This run uses the ASAP7 PDK with modified .lib files. The gates' delay, capacitance and power values were changed, so the results differ from those of the original ASAP7. The other PDK files (.lef, .gds, wire RC) are unchanged.

--- config.mk ---
export PLATFORM = asap7
export DESIGN_NAME = adder_serial
export DESIGN_NICKNAME = d
export VERILOG_FILES = /design/src/rtl/adder_serial.sv
export SDC_FILE = /design/constraint.sdc
export NUM_CORES = 1
export LEC_CHECK = 0
export ABC_AREA = 1
export BUFFER_PORTS_ARGS = -buffer_cell BUFx2_ASAP7_75t_R
export CAP_MARGIN = 20
export CORE_ASPECT_RATIO = 2
export CORE_MARGIN = 1
export CORE_UTILIZATION = 52
export CORNER = TC
export DETAILED_ROUTE_END_ITERATION = 16
export PLACE_DENSITY = 0.83
export RECOVER_POWER = 50
export SLEW_MARGIN = 5
export SYNTH_ARGS = -nofsm -noshare
export SYNTH_HDL_FRONTEND = slang
export SYNTH_SLANG_ARGS = --single-unit
export TC_NLDM_LIB_FILES = /design/modified/asap7sc7p5t_AO_RVT_TT_nldm_211120.lib /design/modified/asap7sc7p5t_INVBUF_RVT_TT_nldm_220122.lib /design/modified/asap7sc7p5t_OA_RVT_TT_nldm_211120.lib /design/modified/asap7sc7p5t_SIMPLE_RVT_TT_nldm_211120.lib /design/modified/asap7sc7p5t_SEQ_RVT_TT_nldm_220123.lib
--- constraint.sdc ---
# times in ps, capacitances in fF
create_clock -name clk -period 2730 [get_ports clk]
set_input_delay 273 -clock clk [delete_from_list [all_inputs] [get_ports clk]]
set_output_delay 273 -clock clk [all_outputs]
set_load 2 [all_outputs]
--- src/rtl/adder_serial.sv ---
// Multi-cycle adder/subtractor: sums CHUNK_WIDTH bits per clock with a rippled
// carry register and presents the result behind a valid/ready handshake.
module adder_serial #(
    parameter int DATA_WIDTH  = 32,
    parameter int CHUNK_WIDTH = 8
) (
    input  logic                  clk,
    input  logic                  rst,
    input  logic                  in_valid,
    output logic                  in_ready,
    input  logic [DATA_WIDTH-1:0] a,
    input  logic [DATA_WIDTH-1:0] b,
    input  logic                  sub,
    input  logic                  carry_in,
    output logic                  out_valid,
    input  logic                  out_ready,
    output logic [DATA_WIDTH-1:0] resultado,
    output logic                  carry_out,
    output logic                  overflow,
    output logic                  zero
);

    localparam int NUM_CHUNKS = (CHUNK_WIDTH > 0) ? DATA_WIDTH / CHUNK_WIDTH : 0;
    localparam int IDX_W      = (NUM_CHUNKS > 1) ? $clog2(NUM_CHUNKS) : 1;
    localparam int MSB        = DATA_WIDTH - 1;
    localparam logic [IDX_W-1:0] LAST_IDX = IDX_W'(NUM_CHUNKS - 1);

    generate
        if (CHUNK_WIDTH < 1 || NUM_CHUNKS < 1 || (DATA_WIDTH % CHUNK_WIDTH) != 0) begin : g_bad_cfg
            $error("adder_serial: DATA_WIDTH must be a positive multiple of CHUNK_WIDTH");
        end
    endgenerate

    // state   | meaning
    // S_IDLE  | waiting for operands, in_ready high
    // S_CALC  | summing one chunk per clock, LSB chunk first
    // S_DONE  | result presented, waiting for out_ready
    typedef enum logic [1:0] {
        S_IDLE = 2'd0,
        S_CALC = 2'd1,
        S_DONE = 2'd2
    } state_t;

    state_t                  state_q, state_d;
    logic [IDX_W-1:0]        idx_q, idx_d;
    logic [DATA_WIDTH-1:0]   a_q, a_d;
    logic [DATA_WIDTH-1:0]   b_q, b_d;
    logic                    carry_q, carry_d;
    logic [DATA_WIDTH-1:0]   res_q, res_d;
    logic                    cout_q, cout_d;
    logic                    ovf_q, ovf_d;
    logic                    zero_q, zero_d;
    logic [CHUNK_WIDTH:0]    chunk_sum;
    int                      base;

    always_ff @(posedge clk or posedge rst) begin
        if (rst) begin
            state_q <= S_IDLE;
            idx_q   <= '0;
            a_q     <= '0;
            b_q     <= '0;
            carry_q <= 1'b0;
            res_q   <= '0;
            cout_q  <= 1'b0;
            ovf_q   <= 1'b0;
            zero_q  <= 1'b0;
        end else begin
            state_q <= state_d;
            idx_q   <= idx_d;
            a_q     <= a_d;
            b_q     <= b_d;
            carry_q <= carry_d;
            res_q   <= res_d;
            cout_q  <= cout_d;
            ovf_q   <= ovf_d;
            zero_q  <= zero_d;
        end
    end

    always_comb begin
        state_d   = state_q;
        idx_d     = idx_q;
        a_d       = a_q;
        b_d       = b_q;
        carry_d   = carry_q;
        res_d     = res_q;
        cout_d    = cout_q;
        ovf_d     = ovf_q;
        zero_d    = zero_q;
        base      = int'(idx_q) * CHUNK_WIDTH;
        chunk_sum = '0;

        case (state_q)
            S_IDLE: begin
                if (in_valid) begin
                    // Subtraction is A + ~B + 1, so the inverted operand is what gets stored.
                    a_d     = a;
                    b_d     = sub ? ~b : b;
                    carry_d = sub ? 1'b1 : carry_in;
                    idx_d   = '0;
                    state_d = S_CALC;
                end
            end
            S_CALC: begin
                chunk_sum = {1'b0, a_q[base +: CHUNK_WIDTH]}
                          + {1'b0, b_q[base +: CHUNK_WIDTH]}
                          + {{CHUNK_WIDTH{1'b0}}, carry_q};
                res_d[base +: CHUNK_WIDTH] = chunk_sum[CHUNK_WIDTH-1:0];
                carry_d = chunk_sum[CHUNK_WIDTH];
                idx_d   = idx_q + 1'b1;
                if (idx_q == LAST_IDX) begin
                    // Flags look at res_d so the final chunk is included.
                    cout_d  = chunk_sum[CHUNK_WIDTH];
                    ovf_d   = (a_q[MSB] == b_q[MSB]) && (res_d[MSB] != a_q[MSB]);
                    zero_d  = (res_d == '0);
                    idx_d   = '0;
                    state_d = S_DONE;
                end
            end
            S_DONE: begin
                if (out_ready) begin
                    state_d = S_IDLE;
                end
            end
            default: begin
                state_d = S_IDLE;
            end
        endcase
    end

    assign in_ready  = (state_q == S_IDLE);
    assign out_valid = (state_q == S_DONE);
    assign resultado = res_q;
    assign carry_out = cout_q;
    assign overflow  = ovf_q;
    assign zero      = zero_q;

endmodule

--- asap7_excerpts/config.mk ---
# From asap7/config.mk (excerpt)
# The design's config.mk overrides what is set with ?=.
export DONT_USE_CELLS          = *x1p*_ASAP7* *xp*_ASAP7*
export DONT_USE_CELLS          += SDF* ICG*
export IO_PLACER_H             ?= M4
export IO_PLACER_V             ?= M5
export PLACE_DENSITY ?= 0.60
export MIN_ROUTING_LAYER       ?= M2
export MIN_CLK_ROUTING_LAYER   ?= M4
export MAX_ROUTING_LAYER       ?= M7
--- asap7_excerpts/tech.lef ---
# From asap7/lef/asap7_tech_1x_201209.lef (excerpt)
LAYER M1
  TYPE ROUTING ;
  DIRECTION VERTICAL ;
  PITCH 0.036 ;
  WIDTH 0.018 ;
END M1
LAYER M2
  TYPE ROUTING ;
  DIRECTION HORIZONTAL ;
  WIDTH 0.018 ;
  PITCH 0.045 0.036 ;
END M2
LAYER M3
  TYPE ROUTING ;
  DIRECTION VERTICAL ;
  PITCH 0.036 ;
  WIDTH 0.018 ;
END M3
LAYER M4
  TYPE ROUTING ;
  DIRECTION HORIZONTAL ;
  PITCH 0.048 ;
  WIDTH 0.024 ;
END M4
LAYER M5
  TYPE ROUTING ;
  DIRECTION VERTICAL ;
  PITCH 0.048 ;
  WIDTH 0.024 ;
END M5
LAYER M6
  TYPE ROUTING ;
  DIRECTION HORIZONTAL ;
  PITCH 0.064 ;
  WIDTH 0.032 ;
END M6
LAYER M7
  TYPE ROUTING ;
  DIRECTION VERTICAL ;
  PITCH 0.064 ;
  WIDTH 0.032 ;
  TYPE ROUTING ;
  DIRECTION VERTICAL ;
END M7
# From asap7/lef/asap7sc7p5t_28_R_1x_220121a.lef (excerpt)
SITE asap7sc7p5t
  CLASS CORE ;
  SIZE 0.054 BY 0.270 ;
END asap7sc7p5t
--- asap7_excerpts/setRC.tcl ---
# From asap7/setRC.tcl (excerpt)
# kohm/um and fF/um, for estimates until the routed wires are extracted.
set_layer_rc -layer M2 -resistance 4.62311E-02 -capacitance 1.84542E-01
set_layer_rc -layer M3 -resistance 3.63251E-02 -capacitance 1.53955E-01
set_layer_rc -layer M4 -resistance 2.03083E-02 -capacitance 1.89434E-01
set_layer_rc -layer M5 -resistance 1.93005E-02 -capacitance 1.71593E-01
set_layer_rc -layer M6 -resistance 1.18619E-02 -capacitance 1.76146E-01
set_layer_rc -layer M7 -resistance 1.25311E-02 -capacitance 1.47030E-01
set_wire_rc -signal -resistance 3.23151E-02 -capacitance 1.73323E-01
set_wire_rc -clock -resistance 5.13971E-02 -capacitance 1.44549E-01
--- asap7_excerpts/modified/cells.lib ---
/* Modified .lib (not the original ASAP7 values) */
/* Excerpt of the modified library that the flow read. Cells: for some kinds of gate, the type with
   the most total area after synthesis of run 1. It also covers part of the worst setup path after
   synthesis of run 1. Delay tables are given for some arcs of that path, cut to the rows and
   columns near its slews and loads. Of an arc's conditions, only those that set its delay on the
   path are kept. Further tables are examples, with their first few index points only. Units and
   nominal conditions, the same in each file, are given once. Other cells, attributes and tables are
   omitted. */
/* /design/modified/asap7sc7p5t_AO_RVT_TT_nldm_211120.lib (modified) */
library (asap7sc7p5t_AO_RVT_TT_nldm_211120) {
  delay_model : table_lookup;
  capacitive_load_unit (1,ff);
  leakage_power_unit : "1pW";
  time_unit : "1ps";
  voltage_unit : "1V";
  nom_voltage : 0.7;
  lu_table_template (delay_template_7x7_x1) {
    variable_1 : input_net_transition;
    variable_2 : total_output_net_capacitance;
  }
  power_lut_template (power_template_7x7_x1) {
    variable_1 : input_transition_time;
    variable_2 : total_output_net_capacitance;
  }
  cell (AO21x1_ASAP7_75t_R) {
    area : 0.08748;
    leakage_power () {
      value : 169.866;
    }
    pin (Y) {
      direction : output;
      function : "(A1 * A2) + (B)";
      internal_power () {
        related_pin : "B";
        when : "(!A1 * !A2)";
        rise_power (power_template_7x7_x1) {
          index_1 ("5, 10");
          index_2 ("0.72, 1.44, 2.88");
          values ( \
            "0.105115, 0.109331, 0.112783", \
            "0.100788, 0.104766, 0.108345" \
          );
        }
      }
    }
    pin (A1) {
      direction : input;
      capacitance : 0.422579;
      rise_capacitance : 0.422579;
      fall_capacitance : 0.416084;
    }
    pin (A2) {
      direction : input;
      capacitance : 0.433215;
      rise_capacitance : 0.433215;
      fall_capacitance : 0.432904;
    }
    pin (B) {
      direction : input;
      capacitance : 0.43376;
      rise_capacitance : 0.429028;
      fall_capacitance : 0.43376;
    }
  }
  cell (AOI21x1_ASAP7_75t_R) {
    area : 0.11664;
    pin (Y) {
      direction : output;
      function : "(!A1 * !B) + (!A2 * !B)";
      timing () {
        related_pin : "B";
        timing_sense : negative_unate;
        timing_type : combinational;
        when : "(A1 * !A2)";
        cell_rise (delay_template_7x7_x1) {
          index_1 ("10, 20, 40, 80");
          index_2 ("0.72, 1.44");
          values ( \
            "14.34, 17.9342", \
            "18.1543, 21.8662", \
            "23.3874, 28.4166", \
            "30.3765, 37.0681" \
          );
        }
      }
    }
    pin (A1) {
      direction : input;
      capacitance : 0.845515;
      rise_capacitance : 0.835111;
      fall_capacitance : 0.845515;
    }
    pin (A2) {
      direction : input;
      capacitance : 0.7321;
      rise_capacitance : 0.7321;
      fall_capacitance : 0.731473;
    }
    pin (B) {
      direction : input;
      capacitance : 0.862121;
      rise_capacitance : 0.862121;
      fall_capacitance : 0.860624;
    }
  }
}
/* /design/modified/asap7sc7p5t_INVBUF_RVT_TT_nldm_220122.lib (modified) */
library (asap7sc7p5t_INVBUF_RVT_TT_nldm_211120) {
  lu_table_template (delay_template_7x7_x1) {
    variable_1 : input_net_transition;
    variable_2 : total_output_net_capacitance;
  }
  cell (BUFx2_ASAP7_75t_R) {
    area : 0.0729;
    leakage_power () {
      value : 271.488;
    }
    pin (Y) {
      direction : output;
      function : "A";
    }
    pin (A) {
      direction : input;
      capacitance : 0.587707;
      rise_capacitance : 0.587707;
      fall_capacitance : 0.587653;
    }
  }
  cell (BUFx6f_ASAP7_75t_R) {
    area : 0.1458;
    pin (Y) {
      direction : output;
      function : "A";
      timing () {
        related_pin : "A";
        timing_sense : positive_unate;
        timing_type : combinational;
        cell_fall (delay_template_7x7_x1) {
          index_1 ("10, 20, 40, 80");
          index_2 ("5.76, 11.52");
          values ( \
            "24.3222, 28.9184", \
            "28.6443, 33.241", \
            "36.1148, 40.8712", \
            "46.4982, 51.4531" \
          );
        }
      }
    }
    pin (A) {
      direction : input;
      capacitance : 1.32316;
      rise_capacitance : 1.32186;
      fall_capacitance : 1.32316;
    }
  }
  cell (INVx1_ASAP7_75t_R) {
    area : 0.04374;
    leakage_power () {
      value : 106.922;
    }
    pin (Y) {
      direction : output;
      function : "!A";
      timing () {
        related_pin : "A";
        timing_sense : negative_unate;
        timing_type : combinational;
        cell_fall (delay_template_7x7_x1) {
          index_1 ("20, 40, 80");
          index_2 ("1.44, 2.88");
          values ( \
            "20.9977, 28.8907", \
            "27.9815, 38.5956", \
            "37.2371, 52.1187" \
          );
        }
      }
    }
    pin (A) {
      direction : input;
      capacitance : 0.681921;
      rise_capacitance : 0.681921;
      fall_capacitance : 0.681612;
    }
  }
}
/* /design/modified/asap7sc7p5t_OA_RVT_TT_nldm_211120.lib (modified) */
library (asap7sc7p5t_OA_RVT_TT_nldm_211120) {
  lu_table_template (delay_template_7x7_x1) {
    variable_1 : input_net_transition;
    variable_2 : total_output_net_capacitance;
  }
  cell (OAI21x1_ASAP7_75t_R) {
    area : 0.11664;
    leakage_power () {
      value : 264.761;
    }
    pin (Y) {
      direction : output;
      function : "(!A1 * !A2) + (!B)";
      timing () {
        related_pin : "A1";
        timing_sense : negative_unate;
        timing_type : combinational;
        cell_fall (delay_template_7x7_x1) {
          index_1 ("20, 40");
          index_2 ("1.44, 2.88");
          values ( \
            "14.6871, 19.7524", \
            "18.1729, 24.1371" \
          );
        }
      }
    }
    pin (A1) {
      direction : input;
      capacitance : 1.02341;
      rise_capacitance : 1.02341;
      fall_capacitance : 1.00929;
    }
    pin (A2) {
      direction : input;
      capacitance : 0.876297;
      rise_capacitance : 0.876297;
      fall_capacitance : 0.876228;
    }
    pin (B) {
      direction : input;
      capacitance : 1.15063;
      rise_capacitance : 1.14867;
      fall_capacitance : 1.15063;
    }
  }
}
/* /design/modified/asap7sc7p5t_SIMPLE_RVT_TT_nldm_211120.lib (modified) */
library (asap7sc7p5t_SIMPLE_RVT_TT_nldm_211120) {
  lu_table_template (delay_template_7x7_x1) {
    variable_1 : input_net_transition;
    variable_2 : total_output_net_capacitance;
  }
  power_lut_template (power_template_7x7_x1) {
    variable_1 : input_transition_time;
    variable_2 : total_output_net_capacitance;
  }
  cell (AND3x1_ASAP7_75t_R) {
    area : 0.08748;
    leakage_power () {
      value : 158.193;
    }
    pin (Y) {
      direction : output;
      function : "(A * B * C)";
      timing () {
        related_pin : "A";
        timing_sense : positive_unate;
        timing_type : combinational;
        cell_rise (delay_template_7x7_x1) {
          index_1 ("5, 10, 20");
          index_2 ("0.72, 1.44, 2.88");
          values ( \
            "26.7219, 31.3364, 39.2281", \
            "28.3028, 32.975, 40.7761", \
            "31.7994, 36.3373, 44.2152" \
          );
        }
      }
    }
    pin (A) {
      direction : input;
      capacitance : 0.536677;
      rise_capacitance : 0.536083;
      fall_capacitance : 0.536677;
    }
    pin (B) {
      direction : input;
      capacitance : 0.503244;
      rise_capacitance : 0.503244;
      fall_capacitance : 0.492402;
    }
    pin (C) {
      direction : input;
      capacitance : 0.502584;
      rise_capacitance : 0.502584;
      fall_capacitance : 0.490742;
    }
  }
  cell (FAx1_ASAP7_75t_R) {
    area : 0.20412;
    leakage_power () {
      value : 371.331;
    }
    pin (CON) {
      direction : output;
      function : "(!A * !B) + (!A * !CI) + (!B * !CI)";
      timing () {
        related_pin : "B";
        timing_sense : negative_unate;
        timing_type : combinational;
        when : "(!A * CI)";
        cell_rise (delay_template_7x7_x1) {
          index_1 ("10, 20, 40");
          index_2 ("0.72, 1.44, 2.88");
          values ( \
            "22.6933, 28.7003, 40.4637", \
            "25.9263, 31.9899, 43.7602", \
            "32.3388, 38.5106, 50.2824" \
          );
        }
      }
    }
    pin (SN) {
      direction : output;
      function : "(A * B * !CI) + (A * !B * CI) + (!A * B * CI) + (!A * !B * !CI)";
    }
    pin (A) {
      direction : input;
      capacitance : 1.58946;
      rise_capacitance : 1.58626;
      fall_capacitance : 1.58946;
    }
    pin (B) {
      direction : input;
      capacitance : 1.73714;
      rise_capacitance : 1.7364;
      fall_capacitance : 1.73714;
    }
    pin (CI) {
      direction : input;
      capacitance : 1.30018;
      rise_capacitance : 1.2983;
      fall_capacitance : 1.30018;
    }
  }
  cell (NAND2x1_ASAP7_75t_R) {
    area : 0.08748;
    leakage_power () {
      value : 199.806;
    }
    pin (Y) {
      direction : output;
      function : "(!A) + (!B)";
    }
    pin (A) {
      direction : input;
      capacitance : 0.881263;
      rise_capacitance : 0.881263;
      fall_capacitance : 0.849034;
    }
    pin (B) {
      direction : input;
      capacitance : 0.881395;
      rise_capacitance : 0.88007;
      fall_capacitance : 0.881395;
    }
  }
  cell (NAND3x1_ASAP7_75t_R) {
    area : 0.16038;
    pin (Y) {
      direction : output;
      function : "(!A) + (!B) + (!C)";
      timing () {
        related_pin : "B";
        timing_sense : negative_unate;
        timing_type : combinational;
        cell_rise (delay_template_7x7_x1) {
          index_1 ("10, 20, 40");
          index_2 ("0.72, 1.44");
          values ( \
            "17.1612, 20.901", \
            "21.5757, 25.3343", \
            "29.0339, 33.7924" \
          );
        }
      }
    }
    pin (A) {
      direction : input;
      capacitance : 1.15129;
      rise_capacitance : 1.15032;
      fall_capacitance : 1.15129;
    }
    pin (B) {
      direction : input;
      capacitance : 1.12169;
      rise_capacitance : 1.12169;
      fall_capacitance : 1.07438;
    }
    pin (C) {
      direction : input;
      capacitance : 1.07512;
      rise_capacitance : 1.07512;
      fall_capacitance : 1.02334;
    }
  }
  cell (NOR2x1_ASAP7_75t_R) {
    area : 0.08748;
    leakage_power () {
      value : 192.027;
    }
    pin (Y) {
      direction : output;
      function : "(!A * !B)";
      timing () {
        related_pin : "A";
        timing_sense : negative_unate;
        timing_type : combinational;
        cell_fall (delay_template_7x7_x1) {
          index_1 ("10, 20, 40");
          index_2 ("0.72, 1.44, 2.88");
          values ( \
            "15.6143, 19.2945, 26.3954", \
            "20.3549, 24.4759, 31.7328", \
            "26.9827, 32.765, 41.8169" \
          );
        }
      }
      internal_power () {
        related_pin : "B";
        rise_power (power_template_7x7_x1) {
          index_1 ("5, 10");
          index_2 ("0.72, 1.44");
          values ( \
            "0.417388, 0.425568", \
            "0.404156, 0.416742" \
          );
        }
      }
    }
    pin (A) {
      direction : input;
      capacitance : 0.951292;
      rise_capacitance : 0.915556;
      fall_capacitance : 0.951292;
    }
    pin (B) {
      direction : input;
      capacitance : 0.966321;
      rise_capacitance : 0.966321;
      fall_capacitance : 0.963974;
    }
  }
  cell (OR2x2_ASAP7_75t_R) {
    area : 0.08748;
    leakage_power () {
      value : 175.718;
    }
    pin (Y) {
      direction : output;
      function : "(A) + (B)";
      timing () {
        related_pin : "A";
        timing_sense : positive_unate;
        timing_type : combinational;
        cell_rise (delay_template_7x7_x1) {
          index_1 ("5, 10");
          index_2 ("1.44, 2.88, 5.76");
          values ( \
            "20.1853, 23.8659, 30.4502", \
            "22.11, 25.808, 32.3952" \
          );
        }
      }
    }
    pin (A) {
      direction : input;
      capacitance : 0.53712;
      rise_capacitance : 0.525185;
      fall_capacitance : 0.53712;
    }
    pin (B) {
      direction : input;
      capacitance : 0.55201;
      rise_capacitance : 0.55201;
      fall_capacitance : 0.550733;
    }
  }
  cell (TIEHIx1_ASAP7_75t_R) {
    area : 0.04374;
    leakage_power () {
      value : 1.66598;
    }
    pin (H) {
      direction : output;
      function : "1";
    }
  }
  cell (XOR2x2_ASAP7_75t_R) {
    area : 0.16038;
    leakage_power () {
      value : 418.766;
    }
    pin (Y) {
      direction : output;
      function : "(A * !B) + (!A * B)";
      timing () {
        related_pin : "A";
        timing_sense : positive_unate;
        timing_type : combinational;
        when : "!B";
        cell_rise (delay_template_7x7_x1) {
          index_1 ("5, 10");
          index_2 ("1.44, 2.88, 5.76");
          values ( \
            "22.3974, 26.1959, 32.7059", \
            "23.5703, 27.3662, 33.8761" \
          );
        }
      }
    }
    pin (A) {
      direction : input;
      capacitance : 0.95767;
      rise_capacitance : 0.872713;
      fall_capacitance : 0.95767;
    }
    pin (B) {
      direction : input;
      capacitance : 1.01091;
      rise_capacitance : 1.01091;
      fall_capacitance : 1.00291;
    }
  }
}
/* /design/modified/asap7sc7p5t_SEQ_RVT_TT_nldm_220123.lib (modified) */
library (asap7sc7p5t_SEQ_RVT_TT_nldm_220123) {
  lu_table_template (delay_template_7x7) {
    variable_1 : input_net_transition;
    variable_2 : total_output_net_capacitance;
  }
  power_lut_template (passive_power_template_7x1) {
    variable_1 : input_transition_time;
  }
  cell (DFFASRHQNx1_ASAP7_75t_R) {
    area : 0.37908;
    leakage_power () {
      value : 551.14;
    }
    pin (QN) {
      direction : output;
      function : "IQN";
      timing () {
        related_pin : "CLK";
        timing_sense : non_unate;
        timing_type : rising_edge;
        cell_fall (delay_template_7x7) {
          index_1 ("5, 10, 20");
          index_2 ("2.88, 5.76, 11.52");
          values ( \
            "93.4304, 112.097, 142.141", \
            "95.8341, 114.501, 144.552", \
            "100.506, 119.175, 149.229" \
          );
        }
      }
    }
    pin (CLK) {
      direction : input;
      capacitance : 0.361061;
      rise_capacitance : 0.361061;
      fall_capacitance : 0.359655;
      internal_power () {
        when : "(!D * !RESETN * !SETN * !QN)";
        rise_power (passive_power_template_7x1) {
          index_1 ("5, 10, 20");
          values ( \
            "0.416542, 0.412008, 0.404396" \
          );
        }
      }
    }
    pin (D) {
      direction : input;
      capacitance : 0.43811;
      rise_capacitance : 0.43811;
      fall_capacitance : 0.435829;
    }
    pin (RESETN) {
      direction : input;
      capacitance : 0.577036;
      rise_capacitance : 0.577036;
      fall_capacitance : 0.575113;
    }
    pin (SETN) {
      direction : input;
      capacitance : 0.841971;
      rise_capacitance : 0.840247;
      fall_capacitance : 0.841971;
    }
    ff (IQN,IQNN) {
      clear : "!SETN";
      clocked_on : "CLK";
      next_state : "!D";
      preset : "!RESETN";
    }
  }
}
The following results are with the modified .lib, not the original.
-- Yosys cells after proc, flatten, opt, wreduce, memory -nomap -nowiden
Cells that the tools add are included.
- $add $sub $neg: 4
- equality and inequality tests: 8
- shifts and indexed selects: 4
- multiplexer cells: 12
- bitwise logic cells: 1
- reduce and logical (&&, ||, !) cells: 8
- operators by type and width (cell ; number):
    32-bit by 6-bit variable part select with 8-bit output ; 2
    5-bit negation with 33-bit output ; 1
    8-bit by 33-bit variable shift with 32-bit output, first input constant ; 1
    8-bit by 33-bit variable part select with 32-bit output ; 1
    32-bit bitwise mux ; 1
    32-bit zero test ; 1
    32-bit two-way mux ; 1
    32-bit inverter ; 1
    2-bit two-way mux ; 5
    8-bit by 8-bit adder with 9-bit output ; 1
    9-bit by 1-bit adder with 9-bit output ; 1
    2-bit case mux with 3 select lines ; 1
    2-bit AND reduction ; 3
    2-bit == test, second input constant ; 2
    2-bit != test, second input constant ; 2
    2-bit case mux with 2 select lines ; 1
    3-bit AND reduction ; 1
    2-bit by 1-bit adder with 2-bit output, second input constant ; 1
    2-bit by 1-bit == test with 1-bit output, second input constant ; 1
    2-bit zero test ; 1
    1-bit two-way mux ; 2
    2-bit by 1-bit != test with 1-bit output, second input constant ; 1
    1-bit case mux with 2 select lines ; 1
    2-bit nonzero test ; 1
    other kinds (3) ; 3
- bits in registers: 104
- input port bits: 70
- output and inout bits: 37
- word-level logic and storage cells: 46

-- Logic depth before layout (Yosys ltp)
Gate-level depths: netlist of run 1.
- depth in word-level cells: 7
- depth in mapped cells: 27
- mapped depth without buffers: 24

-- Least setup slack after synthesis of run 1
Ideal clock, no wire load.
- path type: reg-to-reg
- start point: register idx_q[0]
- end point: register zero_q (netlist: zero)
- library setup time: 11.7 ps
- arrival: 885.6 ps
- data required time: 2718.3 ps
- slack: 1832.7 ps
- stages on the path, launching flop included: 28
- path buffers: 4
- period minus slack after synthesis: 897.3 ps
- cell sequence: DFFASRHQNx1 > BUFx6f > BUFx6f > NAND2x2 > INVx1 > BUFx2 > AO221x1 > BUFx2 > FAx1 > INVx1 > AOI21x1 > OAI21x1 > AOI21x1 > NOR2x1 > OA22x2 > FAx1 > NAND2x1 > AOI22x1 > NAND2x1 > NOR2x1 > NAND2x1 > AOI21x1 > NAND2x1 > NOR2x1 > NAND2x1 > NOR2x1 > NAND3x1 > OAI21x1
- longest elaborated chain between the ends: 6
- elaborated cells on any way between the ends: 11
- those cells by class: add/sub: 3; eq/ne: 1; shift: 4; mux: 1; reduce/logical: 2
- RTL lines (item ; RTL line ; RTL):
    start: declaration ; 45 ; logic [IDX_W-1:0] idx_q, idx_d;
    start signal: assignment ; 69 ; idx_q <= idx_d;
    32-bit by 6-bit variable part select with 8-bit output (on tied branches) ; 105, 106 ;
    8-bit by 8-bit adder with 9-bit output ; 106 ; + {1'b0, b_q[base +: CHUNK_WIDTH]}
    9-bit by 1-bit adder with 9-bit output ; 107 ; + {{CHUNK_WIDTH{1'b0}}, carry_q};
    8-bit by 33-bit variable part select with 32-bit output ; 108 ; res_d[base +: CHUNK_WIDTH] = chunk_sum[CHUNK_WIDTH-1:0];
    32-bit bitwise mux ; 108 ;
    32-bit zero test ; 115 ; zero_d = (res_d == '0);
    end signal: assignment ; 76 ; zero_q <= zero_d;
    end: declaration ; 52 ; logic zero_q, zero_d;
Parallel ways exist; a longest one is shown, timed or not.
A chain may end at the register's enable or synchronous reset.

-- Worst setup path after layout of run 1
Ends and elaborated chain as after synthesis.

-- Cells and area after synthesis of run 1, for the excerpt's cell types
- cells by type (cell ; number ; area (um2)):
    DFFASRHQNx1 ; 104 ; 39.424
    NOR2x1 ; 119 ; 10.410
    AO21x1 ; 109 ; 9.535
    BUFx2 ; 127 ; 9.258
    XOR2x2 ; 39 ; 6.255
    NAND2x1 ; 61 ; 5.336
    AOI21x1 ; 40 ; 4.666
    INVx1 ; 79 ; 3.455
    OAI21x1 ; 16 ; 1.866
    OR2x2 ; 20 ; 1.750
    AND3x1 ; 14 ; 1.225
    FAx1 ; 3 ; 0.612
    BUFx6f ; 3 ; 0.437
    NAND3x1 ; 2 ; 0.321
    TIEHIx1 ; 1 ; 0.044
    types not in the excerpt (19) ; 65 ; 7.902
    all cells ; 802 ; 102.497

-- Slew, load and delay along the worst setup path after synthesis of run 1
Ideal clock, no wire load.
- path type: reg-to-reg
- clock arrival at the launching flip-flop: 0.0 ps
- arc by arc (cell ; pins ; transitions ; input slew (ps) ; load (fF) ; arc delay (ps)):
    DFFASRHQNx1 ; CLK -> QN ; rise -> fall ; 0.0 ; 4.59 ; 102.1
    BUFx6f ; A -> Y ; fall -> fall ; 68.1 ; 8.86 ; 46.0
    BUFx6f ; A -> Y ; fall -> fall ; 20.5 ; 8.79 ; 31.3
    NAND2x2 ; B -> Y ; fall -> rise ; 18.1 ; 5.66 ; 26.9
    INVx1 ; A -> Y ; rise -> fall ; 45.4 ; 2.74 ; 39.3
    BUFx2 ; A -> Y ; fall -> fall ; 44.4 ; 4.96 ; 46.7
    AO221x1 ; A2 -> Y ; fall -> fall ; 26.7 ; 0.59 ; 41.0
    BUFx2 ; A -> Y ; fall -> fall ; 14.2 ; 1.74 ; 27.2
    FAx1 ; B -> CON ; fall -> rise ; 13.0 ; 0.68 ; 23.4
    INVx1 ; A -> Y ; rise -> fall ; 37.2 ; 2.16 ; 32.1
    AOI21x1 ; B -> Y ; fall -> rise ; 36.0 ; 1.02 ; 24.3
    OAI21x1 ; A1 -> Y ; rise -> fall ; 27.9 ; 1.69 ; 17.0
    [4 not listed] ; - ; - ; - ; - ; -
    NAND2x1 ; A -> Y ; fall -> rise ; 71.0 ; 1.94 ; 43.9
    AOI22x1 ; B1 -> Y ; rise -> fall ; 46.9 ; 0.85 ; 20.8
    NAND2x1 ; A -> Y ; fall -> rise ; 25.8 ; 0.92 ; 22.5
    NOR2x1 ; A -> Y ; rise -> fall ; 23.1 ; 0.85 ; 22.2
    NAND2x1 ; A -> Y ; fall -> rise ; 21.7 ; 0.86 ; 20.7
    AOI21x1 ; B -> Y ; rise -> fall ; 21.2 ; 0.88 ; 14.2
    NAND2x1 ; B -> Y ; fall -> rise ; 22.7 ; 0.97 ; 18.6
    NOR2x1 ; B -> Y ; rise -> fall ; 26.2 ; 0.88 ; 20.2
    NAND2x1 ; B -> Y ; fall -> rise ; 22.6 ; 0.92 ; 18.3
    NOR2x1 ; A -> Y ; rise -> fall ; 24.2 ; 1.07 ; 24.0
    NAND3x1 ; B -> Y ; fall -> rise ; 24.1 ; 0.88 ; 24.0
    OAI21x1 ; A2 -> Y ; rise -> fall ; 31.3 ; 0.44 ; 13.3
- arrival: 885.6 ps
- data required time: 2718.3 ps
- slack: 1832.7 ps

The following results are with the modified .lib, not the original.
==> results_dict.tcl, run 1 <==
set metrics [dict create \
    highest_layer "M5" \
    worstPathMaxFanout 48 \
    ys_top_cells_by_area "DFFASRHQNx1, NOR2x1, AO21x1, BUFx2, XOR2x2" \
    grt_overflow 0 \
    grtUsageTotal_pct 9.53 \
    clk_pin_slew_worst_paths_ps 30 \
    detail-route-antenna-nets 0 \
    netlist.area_leader.share_pct 38.5 \
    drc 0 \
    vias 6479 \
    viasPerCell 6.25 \
    hold_depth 1 \
    timing.rr.end "zero" \
    fmax_ghz 0.769 \
    regToRegStartpoint "idx_q[0]" \
    netlist_instances 802 \
    rows 73 \
    wirelength_microns 1950 \
    cp.required_ps 2811 \
    area_delta_synth_final_pct 7.38 \
    reg2reg_depth 25 \
    clk_latency_ps 82 \
    syn_avg_cell_area_sq_um 0.128 \
    postCtsSetupBuffers 0 \
    cts_hold_buf 0 \
    rsz0062_at_grt "false" \
    numClockSinks 104 \
    synthXorXnorAreaFrac_pct 6.26 \
    synth_flop_cell "DFFASRHQNx1" \
    synth-seq-cells 104 \
    core_area_sq_um 195 \
    antennaDiodeCount 0 \
    grt_pass1_vias 6357 \
    drv_slew 55 \
    synth.most_common_cell "BUFx2" \
    synth_fa_ha_area_share_pct 0.597 \
    synthSimpleGateAreaFrac_pct 20.8 \
    cp-end-kind "register" \
    outcome "finished with violations" \
    synthArstFlopShare_pct 100 \
    setup_viol 0 \
    grt_max_degree 106 \
    netlist-cell-type-count 34 \
    worst_pin_slew_ps 583 \
    cts_buffers 9 \
    cts_root_buffer "BUFx4" \
    die-area_sq_um 261 \
    hold_violations 0 \
    port_buffers 106 \
    wl_m4_microns 144 \
    synth_comb_area_leader "simple AND/OR/NAND/NOR gates" \
    fin_setup_tns_ps 0 \
    violations "max-slew violations" \
    drive_gt1_share_pct 24.2 \
    dp_hpwl_microns 1570 \
    dieHeight_microns 21.9 \
    cts_tree "done" \
    synth_top_area_cell "DFFASRHQNx1" \
    dp_worst_setup_slack_ps 1677 \
    htreeDepth 3 \
    rrSetupSlack_ps 1430 \
    cts-resized-gates 0 \
    dr.pass1.iters 4 \
    dr_wl_m3_microns 1110 \
    skew_ps 5.37 \
    gp_congestion 0.617 \
    synthTopCellsByCount "BUFx2, NOR2x1, AO21x1" \
    grt_pass1_wl_microns 3130 \
    wl_per_cell_microns 1.88 \
    start_util_pct 52.6 \
    critical_path_class "reg2reg" \
    synth_warnings 1 \
    crit_path_start_kind "register" \
    min_from "resultado[0]" \
    synth_compound_area_share_pct 19.8 \
    fin_nets 961 \
    cts_max_path_buffers 2 \
    max_cap_viol_count 0 \
    slew-limit-headroom_pct -82.3 \
    hold_path_end "resultado[0]" \
    min_period_ps 1300 \
    fin_crit_sh_pct 47.6 \
    wl_m2_microns 574 \
    ios 107 \
    synth_area_sq_um 102 \
    worst_hold_path_type "reg2reg" \
    final_core_util_pct 56.5 \
    fin_ws_ps 1430 \
    yosysSeqAreaShare_pct 38.5 \
    drt_iter0_drc 158 \
    die_w_microns 11.9 \
    arrival_ps 1381 \
]
-- layout by cell type (no fill, tap or decap), drive strengths merged --
cell and instances:
AND2 10, AND3 14, AND4 2, AO21 109
AO221 4, AO32 2, AOI21 40, AOI211 4
AOI22 4, BUF 124, DFFASRHQN 104, FA 3
INV 83, NAND2 63, NAND3 2, NOR2 124
NOR3 1, OA21 9, OA22 2, OAI21 16
OAI22 6, OR2 20, TIEHI 104, XNOR2 1
XOR2 39
-- registers in the layout (all words and copies together) (netlist names) --
signal,count
zero,1
b_q,32
resultado,32
carry_out,1
carry_q,1
overflow,1
a_q,32
idx_q,2
state_q,2
-- worst max-delay path by stage --
stage / from / end / slack (ps)
floorplan: idx_q[0] / zero / 1833
global placement: idx_q[0] / zero / 1693
detailed placement: idx_q[0] / zero / 1677
CTS: idx_q[0] / zero / 1674
global route: idx_q[0] / zero / 1374
finish: idx_q[0] / zero / 1430
-- layout make-up --
cell class | count | area (sq um)
fill | 1084 | 84.7
multi-input combinational | 475 | 48.5
sequential | 104 | 39.4
timing repair buffer | 111 | 8.19
tie | 104 | 4.55
tap | 146 | 4.26
inverter | 83 | 3.73
clock buffer | 13 | 1.39
-- routing by layer --
| metal | track usage (%) | vias up |
|---|---|---|
| M7 | 0 | - |
| M6 | 0 | 0 |
| M5 | 4.28 | 0 |
| M4 | 1.95 | 85 |
| M3 | 21.8 | 407 |
| M2 | 17.9 | 3497 |
| M1 | - | 2490 |
-- cell families after synthesis --
group | after synthesis
compound gates | 196
xor+xnor | 40
fa+ha+maj | 3
buf+inv | 222
flops | 104
other cells | 1
simple gates | 236
-- worst max-delay path, cell delays in order, from the launching register on --
cell and delay (ps):
DFFASRHQNx1 82, BUFx2 119, INVx1 215, NAND2x1 171, OAI22x1 35, AO221x1 53, FAx1 29, INVx1 34
AOI21x1 26, OAI21x1 19, AOI21x1 26, NOR2x1 20, OA22x2 35, FAx1 102, NAND2x1 57, AOI22x1 28
NAND2x1 27, NOR2x1 24, NAND2x1 22, AOI21x1 15, NAND2x1 28, NOR2x1 23, NAND2x1 20, NOR2x1 29
NAND3x1 27, OAI21x1 15
-- through the flow --
| step | hold slack [ps] | cells | cell area, sq um |
|---|---|---|---|
| after global routing | 91.8 | 1036 | 110 |
| final | 87.7 | 1036 | 110 |
| after detailed placement | 89.5 | 1023 | 109 |
| after CTS | 88.2 | 1036 | 110 |
| after global placement | 90.2 | 1023 | 109 |
| after floorplan | 83.3 | 905 | 107 |
Power of run 1 is not shown: default switching activity piles up to over one toggle a cycle in this logic, so the estimate is an artifact.
==> run 2: changes to the inputs <==
--- a/config.mk
+++ b/config.mk
@@ -5,7 +5,7 @@
 export SDC_FILE = /design/constraint.sdc
 export NUM_CORES = 1
 export LEC_CHECK = 0
-export ABC_AREA = 1
+export ABC_AREA = 0
 export BUFFER_PORTS_ARGS = -buffer_cell BUFx2_ASAP7_75t_R
 export CAP_MARGIN = 20
 export CORE_ASPECT_RATIO = 2
@@ -13,7 +13,7 @@
 export CORE_UTILIZATION = 52
 export CORNER = TC
 export DETAILED_ROUTE_END_ITERATION = 16
-export PLACE_DENSITY = 0.83
+export PLACE_DENSITY = 0.86
 export RECOVER_POWER = 50
 export SLEW_MARGIN = 5
 export SYNTH_ARGS = -nofsm -noshare
==> constraint.sdc (replaced) <==
# times in ps, capacitances in fF
create_clock -name clk -period 1100 [get_ports clk]
set_input_delay 110 -clock clk [delete_from_list [all_inputs] [get_ports clk]]
set_output_delay 110 -clock clk [all_outputs]
set_load 2 [all_outputs]
The following results are with the modified .lib, not the original.
==> run 2 against run 1 <==
Compared with the run above:
- the flow still finishes with violations (max-slew violations)
- cell count down 4.6%
- synthesized cell count down 16%
- routed wire length up 0.67%
- first-iteration DRC count down 7.0%
- register-to-register slack worse by 1300 ps
- clock skew up 0.67 ps
- via count up 0.20%
- die area down 6.5%
- utilization up 4.1 points
- flip-flop and latch count unchanged
- synthesized area down 7.4%
==> results_dict.tcl, run 2 <==
set metrics [dict create \
    grtUsageTotal_pct 9.90 \
    placedInstanceArea_sq_um 107 \
    drv_slew 51 \
    synth_top_area_cell "DFFASRHQNx1" \
    cts_tree "done" \
    hold_path_end "a_q[25]" \
    cts_max_path_buffers 2 \
    grt_max_degree 94 \
    fin_crit_sh_pct 84.8 \
    rrSetupSlack_ps 167 \
    min_from "a[25]" \
    syn_avg_cell_area_sq_um 0.141 \
    min_period_ps 933 \
    dieHeight_microns 21.1 \
    cts_hold_buf 0 \
    synth_compound_area_share_pct 26.6 \
    grt_pass1_vias 6333 \
    timing.rr.end "zero" \
    cp_cell_sequence "INVx1, AOI211x1, OR4x1, OA211x2, AO21x2, AO21x1, MAJx2, FAx1, AO22x1, AO32x1, OA21x2, AND5x1, NAND2x1, AOI21x1, AND5x1, AO32x1" \
    wirelength_microns 1960 \
    port_buffers 106 \
    dp_hpwl_microns 1560 \
    numClockSinks 104 \
    vias 6492 \
    rows 70 \
    ios 107 \
    dp.cells 972 \
    mostFrequentLayoutCells "BUFx2, DFFASRHQNx1, TIEHIx1" \
    final_common_cell "BUFx2" \
    ys_top_cells_by_area "DFFASRHQNx1, OA21x2, NAND2x1, XOR2x2, AO21x1" \
    synth_comb_area_leader "compound AO/OA/AOI/OAI gates" \
    hold_violations 0 \
    die_w_microns 11.6 \
    drc 0 \
    cts_buffers 9 \
    synth-seq-cells 104 \
    dr.pass1.iters 4 \
    synthTopCellsByCount "DFFASRHQNx1, OA21x2, NAND2x1" \
    hold_depth 2 \
    antennaDiodeCount 0 \
    worst_hold_path_type "in2reg" \
    worst_pin_slew_ps 546 \
    critical-path-slowest-cell "INVx1" \
    outcome "finished with violations" \
    fin_setup_tns_ps 0 \
    synth_area_sq_um 94.9 \
    yosysSeqAreaShare_pct 41.5 \
    instances_no_fill 988 \
    netlist-cell-type-count 40 \
    synthXorXnorAreaFrac_pct 6.79 \
    cp-end-kind "register" \
    synthSimpleGateAreaFrac_pct 16.0 \
    rsz0062_at_grt "false" \
    wl_m4_microns 133 \
    hold_slack_ps 43.8 \
    detail-route-antenna-nets 0 \
    area_delta_synth_final_pct 14.8 \
    grt_pass1_wl_microns 3100 \
    grt_overflow 0 \
    worstPathMaxFanout 21 \
    path_delay_family "compound AO/OA/AOI/OAI gates" \
    wl_m2_microns 547 \
    cpPeakStageDelay_ps 134 \
    synth_fa_ha_area_share_pct 0.922 \
    gp_congestion 0.590 \
    arrival_ps 995 \
    regToRegStartpoint "idx_q[0]" \
    synth.most_common_cell "DFFASRHQNx1" \
    synthArstFlopShare_pct 100 \
    drt_iter0_drc 147 \
    fmax_ghz 1.07 \
    dr_wl_m3_microns 1150 \
    netlist.area_leader.share_pct 41.5 \
    clk_pin_slew_worst_paths_ps 31 \
    cts-resized-gates 0 \
    cts_root_buffer "BUFx4" \
    wl_per_cell_microns 1.98 \
    netlist_instances 675 \
    clk_latency_ps 82 \
    synth_warnings 1 \
    htreeDepth 3 \
    violations "max-slew violations" \
    start_util_pct 52.8 \
    slew-limit-headroom_pct -70.7 \
    max_cap_viol_count 0 \
    postCtsSetupBuffers 0 \
    viasPerCell 6.57 \
    fin_nets 916 \
    die-area_sq_um 244 \
    critical_path_class "reg2reg" \
    crit_path_start_kind "register" \
    skew_ps 6.04 \
    cp_num_buf_inv 1 \
    core_area_sq_um 180 \
    reg2reg_depth 16 \
    cp.required_ps 1163 \
    design_area_sq_um 109 \
    synth_flop_cell "DFFASRHQNx1" \
    drive_gt1_share_pct 38.4 \
    setup_viol 0 \
]
-- run 2: changes by cell type in the layout (fill, tap and decap cells not counted), moves of 10 or more --
cell,change
OR2x2,-10
AO21x1,-49
AOI21x1,-34
OA21x2,+87
NAND2x1,+19
AO211x2,+11
NOR2x1,-103
OA211x2,+20
-- run 2: worst max-delay path by stage --
stage                  start  endpoint  slack, ps  depth (start not counted)
floorplan           idx_q[0]      zero        127                         23
global placement    idx_q[0]      zero        222                         19
detailed placement  idx_q[0]      zero        207                         19
CTS                 idx_q[0]      zero        210                         19
global route        idx_q[0]      zero        122                         16
finish              idx_q[0]      zero        167                         16
-- run 2: layout make-up --
class                      count  area, sq um
fill                         952         70.7
multi-input combinational    440         47.7
sequential                   104         39.4
timing repair buffer         110         8.18
tie                          104         4.55
tap                          140         4.08
inverter                      74         3.25
clock buffer                  16         1.78
-- run 2: logic make-up (layout without fill, tap and decap cells) --
kind of cell / count (synthesis) / after routing
buf+inv: 130 / 200
fa+ha+maj: 5 / 5
compound gates: 227 / 227
flops: 104 / 104
simple gates: 168 / 168
xor+xnor: 40 / 40
other cells: 1 / 104
-- run 2: metal layers --
metal / track usage (%) / share of wire, %
M7: 0 / 0
M2: 17.1 / 28
M5: 5.18 / 6.7
M6: 0 / 0
M4: 1.76 / 6.8
M3: 23.5 / 59
-- run 2: per-stage QoR --
step / worst slack [ps] / util (%)
after floorplan: 127 / -
after global placement: 222 / 59.7
after detailed placement: 207 / 59.7
after CTS: 210 / 60.7
after global routing: 122 / 60.7
final: 167 / 60.7
-- run 2: worst reg2reg max path: stages, from the launching register on --
cell	delay [ps]
DFFASRHQNx1	99
INVx1	134
AOI211x1	87
OR4x1	56
OA211x2	44
AO21x2	37
AO21x1	32
MAJx2	32
FAx1	124
AO22x1	49
AO32x1	32
OA21x2	26
AND5x1	48
NAND2x1	14
AOI21x1	17
AND5x1	51
AO32x1	31
Power of run 2 is left out for the same reason.
==> run 3: changes to the inputs <==
--- a/config.mk
+++ b/config.mk
@@ -5,7 +5,7 @@
 export SDC_FILE = /design/constraint.sdc
 export NUM_CORES = 1
 export LEC_CHECK = 0
-export ABC_AREA = 0
+export ABC_AREA = 1
 export BUFFER_PORTS_ARGS = -buffer_cell BUFx2_ASAP7_75t_R
 export CAP_MARGIN = 20
 export CORE_ASPECT_RATIO = 2
@@ -13,7 +13,7 @@
 export CORE_UTILIZATION = 52
 export CORNER = TC
 export DETAILED_ROUTE_END_ITERATION = 16
-export PLACE_DENSITY = 0.86
+export PLACE_DENSITY = 0.83
 export RECOVER_POWER = 50
 export SLEW_MARGIN = 5
 export SYNTH_ARGS = -nofsm -noshare
==> constraint.sdc (replaced) <==
# times in ps, capacitances in fF
create_clock -name clk -period 870 [get_ports clk]
set_input_delay 87 -clock clk [delete_from_list [all_inputs] [get_ports clk]]
set_output_delay 87 -clock clk [all_outputs]
set_load 2 [all_outputs]
The following results are with the modified .lib, not the original.
==> run 3 against run 2 <==
Compared with the run above:
- the run still ends with max-slew violations unresolved
- clock skew decreased by 0.47 ps
- clock-buffer cell count unchanged
- non-clock buffer count increased by 12
- die area increased by 6.9%
- via count increased by 0.15%
- first-iteration DRC count increased by 17%
- fmax increased by 15%
- critical path depth increased by 9
- cell area increased by 2.3%
- cell count increased by 6.3%
- worst hold slack got worse by 24 ps
==> results_dict.tcl, run 3 (synthesis gave the netlist of run 1 again) <==
set metrics [dict create \
    numClockSinks 104 \
    drt_iter0_drc 172 \
    drive_gt1_share_pct 25.7 \
    wl_per_cell_microns 1.90 \
    ff_latch_area_sq_um 39.4 \
    worstPathMaxFanout 6 \
    fin_setup_tns_ps 0 \
    cts-resized-gates 0 \
    ios 107 \
    cts_max_path_buffers 2 \
    fmax_ghz 1.23 \
    critical_path_class "reg2reg" \
    cts_buffers 9 \
    dr.pass1.iters 4 \
    nFillCells 1062 \
    rsz0062_at_grt "false" \
    drc 0 \
    multiInputGateArea_sq_um 48.6 \
    detail-route-antenna-nets 0 \
    antennaDiodeCount 0 \
    postCtsSetupBuffers 0 \
    dp_hpwl_microns 1620 \
    violations "max-slew violations" \
    wl_m2_microns 568 \
    hold_violations 0 \
    rows 73 \
    cts_root_buffer "BUFx4" \
    htreeDepth 3 \
    cp.required_ps 951 \
    cts_tree "done" \
    start_util_pct 52.6 \
    dieHeight_microns 21.9 \
    wirelength_microns 2000 \
    gp_congestion 0.617 \
    die-area_sq_um 261 \
    clk_latency_ps 84 \
    grt_max_degree 81 \
    port_buffers 106 \
    worst_hold_path_type "in2reg" \
    min_period_ps 813 \
    clk_pin_slew_worst_paths_ps 31 \
    cts_hold_buf 0 \
    skew_ps 5.57 \
    slew-limit-headroom_pct -52.3 \
    fin_crit_sh_pct 93.4 \
    area_delta_synth_final_pct 8.79 \
    grt_pass1_wl_microns 3120 \
    max_cap_viol_count 0 \
    grtUsageTotal_pct 9.63 \
    crit_path_start_kind "register" \
    wl_m4_microns 129 \
    grt_pass1_vias 6429 \
    mostFrequentLayoutCells "NOR2x1, BUFx2, AO21x1" \
    cp-end-kind "register" \
    grt_overflow 0 \
    worst_pin_slew_ps 487 \
    final_common_cell "NOR2x1" \
    arrival_ps 894 \
    setup_viol 0 \
    outcome "finished with violations" \
    fin_nets 972 \
    die_w_microns 11.9 \
    viasPerCell 6.19 \
    dr_wl_m3_microns 1170 \
    drv_slew 46 \
    vias 6502 \
    core_area_sq_um 195 \
    rrSetupSlack_ps 57 \
]
==> run 3: per-stage QoR <==
stage	std cells	utilization, %	cell area [sq um]	setup slack, ps	hold WS [ps]
final	1050	57.2	112	57.1	19.5
after global routing	1050	57.2	112	29.5	12.9
after CTS	1050	57.3	112	60.8	16.7
after detailed placement	1034	56.4	110	67.6	91.7
after global placement	1034	56.4	110	80.1	88.7
after floorplan	905	-	107	0.895	83.3
==> run 3: cell type report <==
| class | count | area share (%) |
|---|---|---|
| multi-input combinational | 475 | 43.6 |
| inverter | 83 | 3.41 |
| clock buffer | 16 | 1.52 |
| tap | 146 | 3.82 |
| sequential | 104 | 35.4 |
| tie | 104 | 4.08 |
| timing repair buffer | 122 | 8.25 |
==> run 3: path summary, 6_finish.rpt <==
path | from | endpoint | cells past startpoint
worst max-delay path | idx_q[1] | zero | 25
worst min-delay path | a[3] | a_q[3] | 2
worst max register to register | idx_q[1] | zero | 25
worst min register to register | zero | zero | 2
max in group asynchronous | rst | a_q[21] | 3
min in group asynchronous | rst | b_q[0] | 2
==> run 3: metal layers <==
| layer | vias up | global-route usage (%) | share of wire [%] |
|---|---|---|---|
| M7 | - | 0 | 0 |
| M3 | 325 | 22.6 | 58 |
| M6 | 0 | 0 | 0 |
| M5 | 0 | 4.73 | 6.6 |
| M4 | 88 | 2.08 | 6.5 |
| M2 | 3574 | 16.9 | 28 |
| M1 | 2515 | - | - |
==> run 3: critical path, stage by stage (launching register included) <==
cell and delay, ps:
DFFASRHQNx1 130, INVx5 35, NAND2x1 46, OAI22x1 22
AO221x1 48, FAx1 29, INVx1 35, AOI21x1 26
OAI21x1 19, AOI21x1 27, NOR2x1 21, OA22x2 33
FAx1 42, BUFx3 35, NAND2x1 23, AOI22x1 23
NAND2x1 24, NOR2x1 23, NAND2x1 21, AOI21x1 15
NAND2x1 23, NOR2x1 21, NAND2x1 20, NOR2x1 25
NAND3x1 25, OAI21x1 14
Power of run 3 is left out for the same reason.
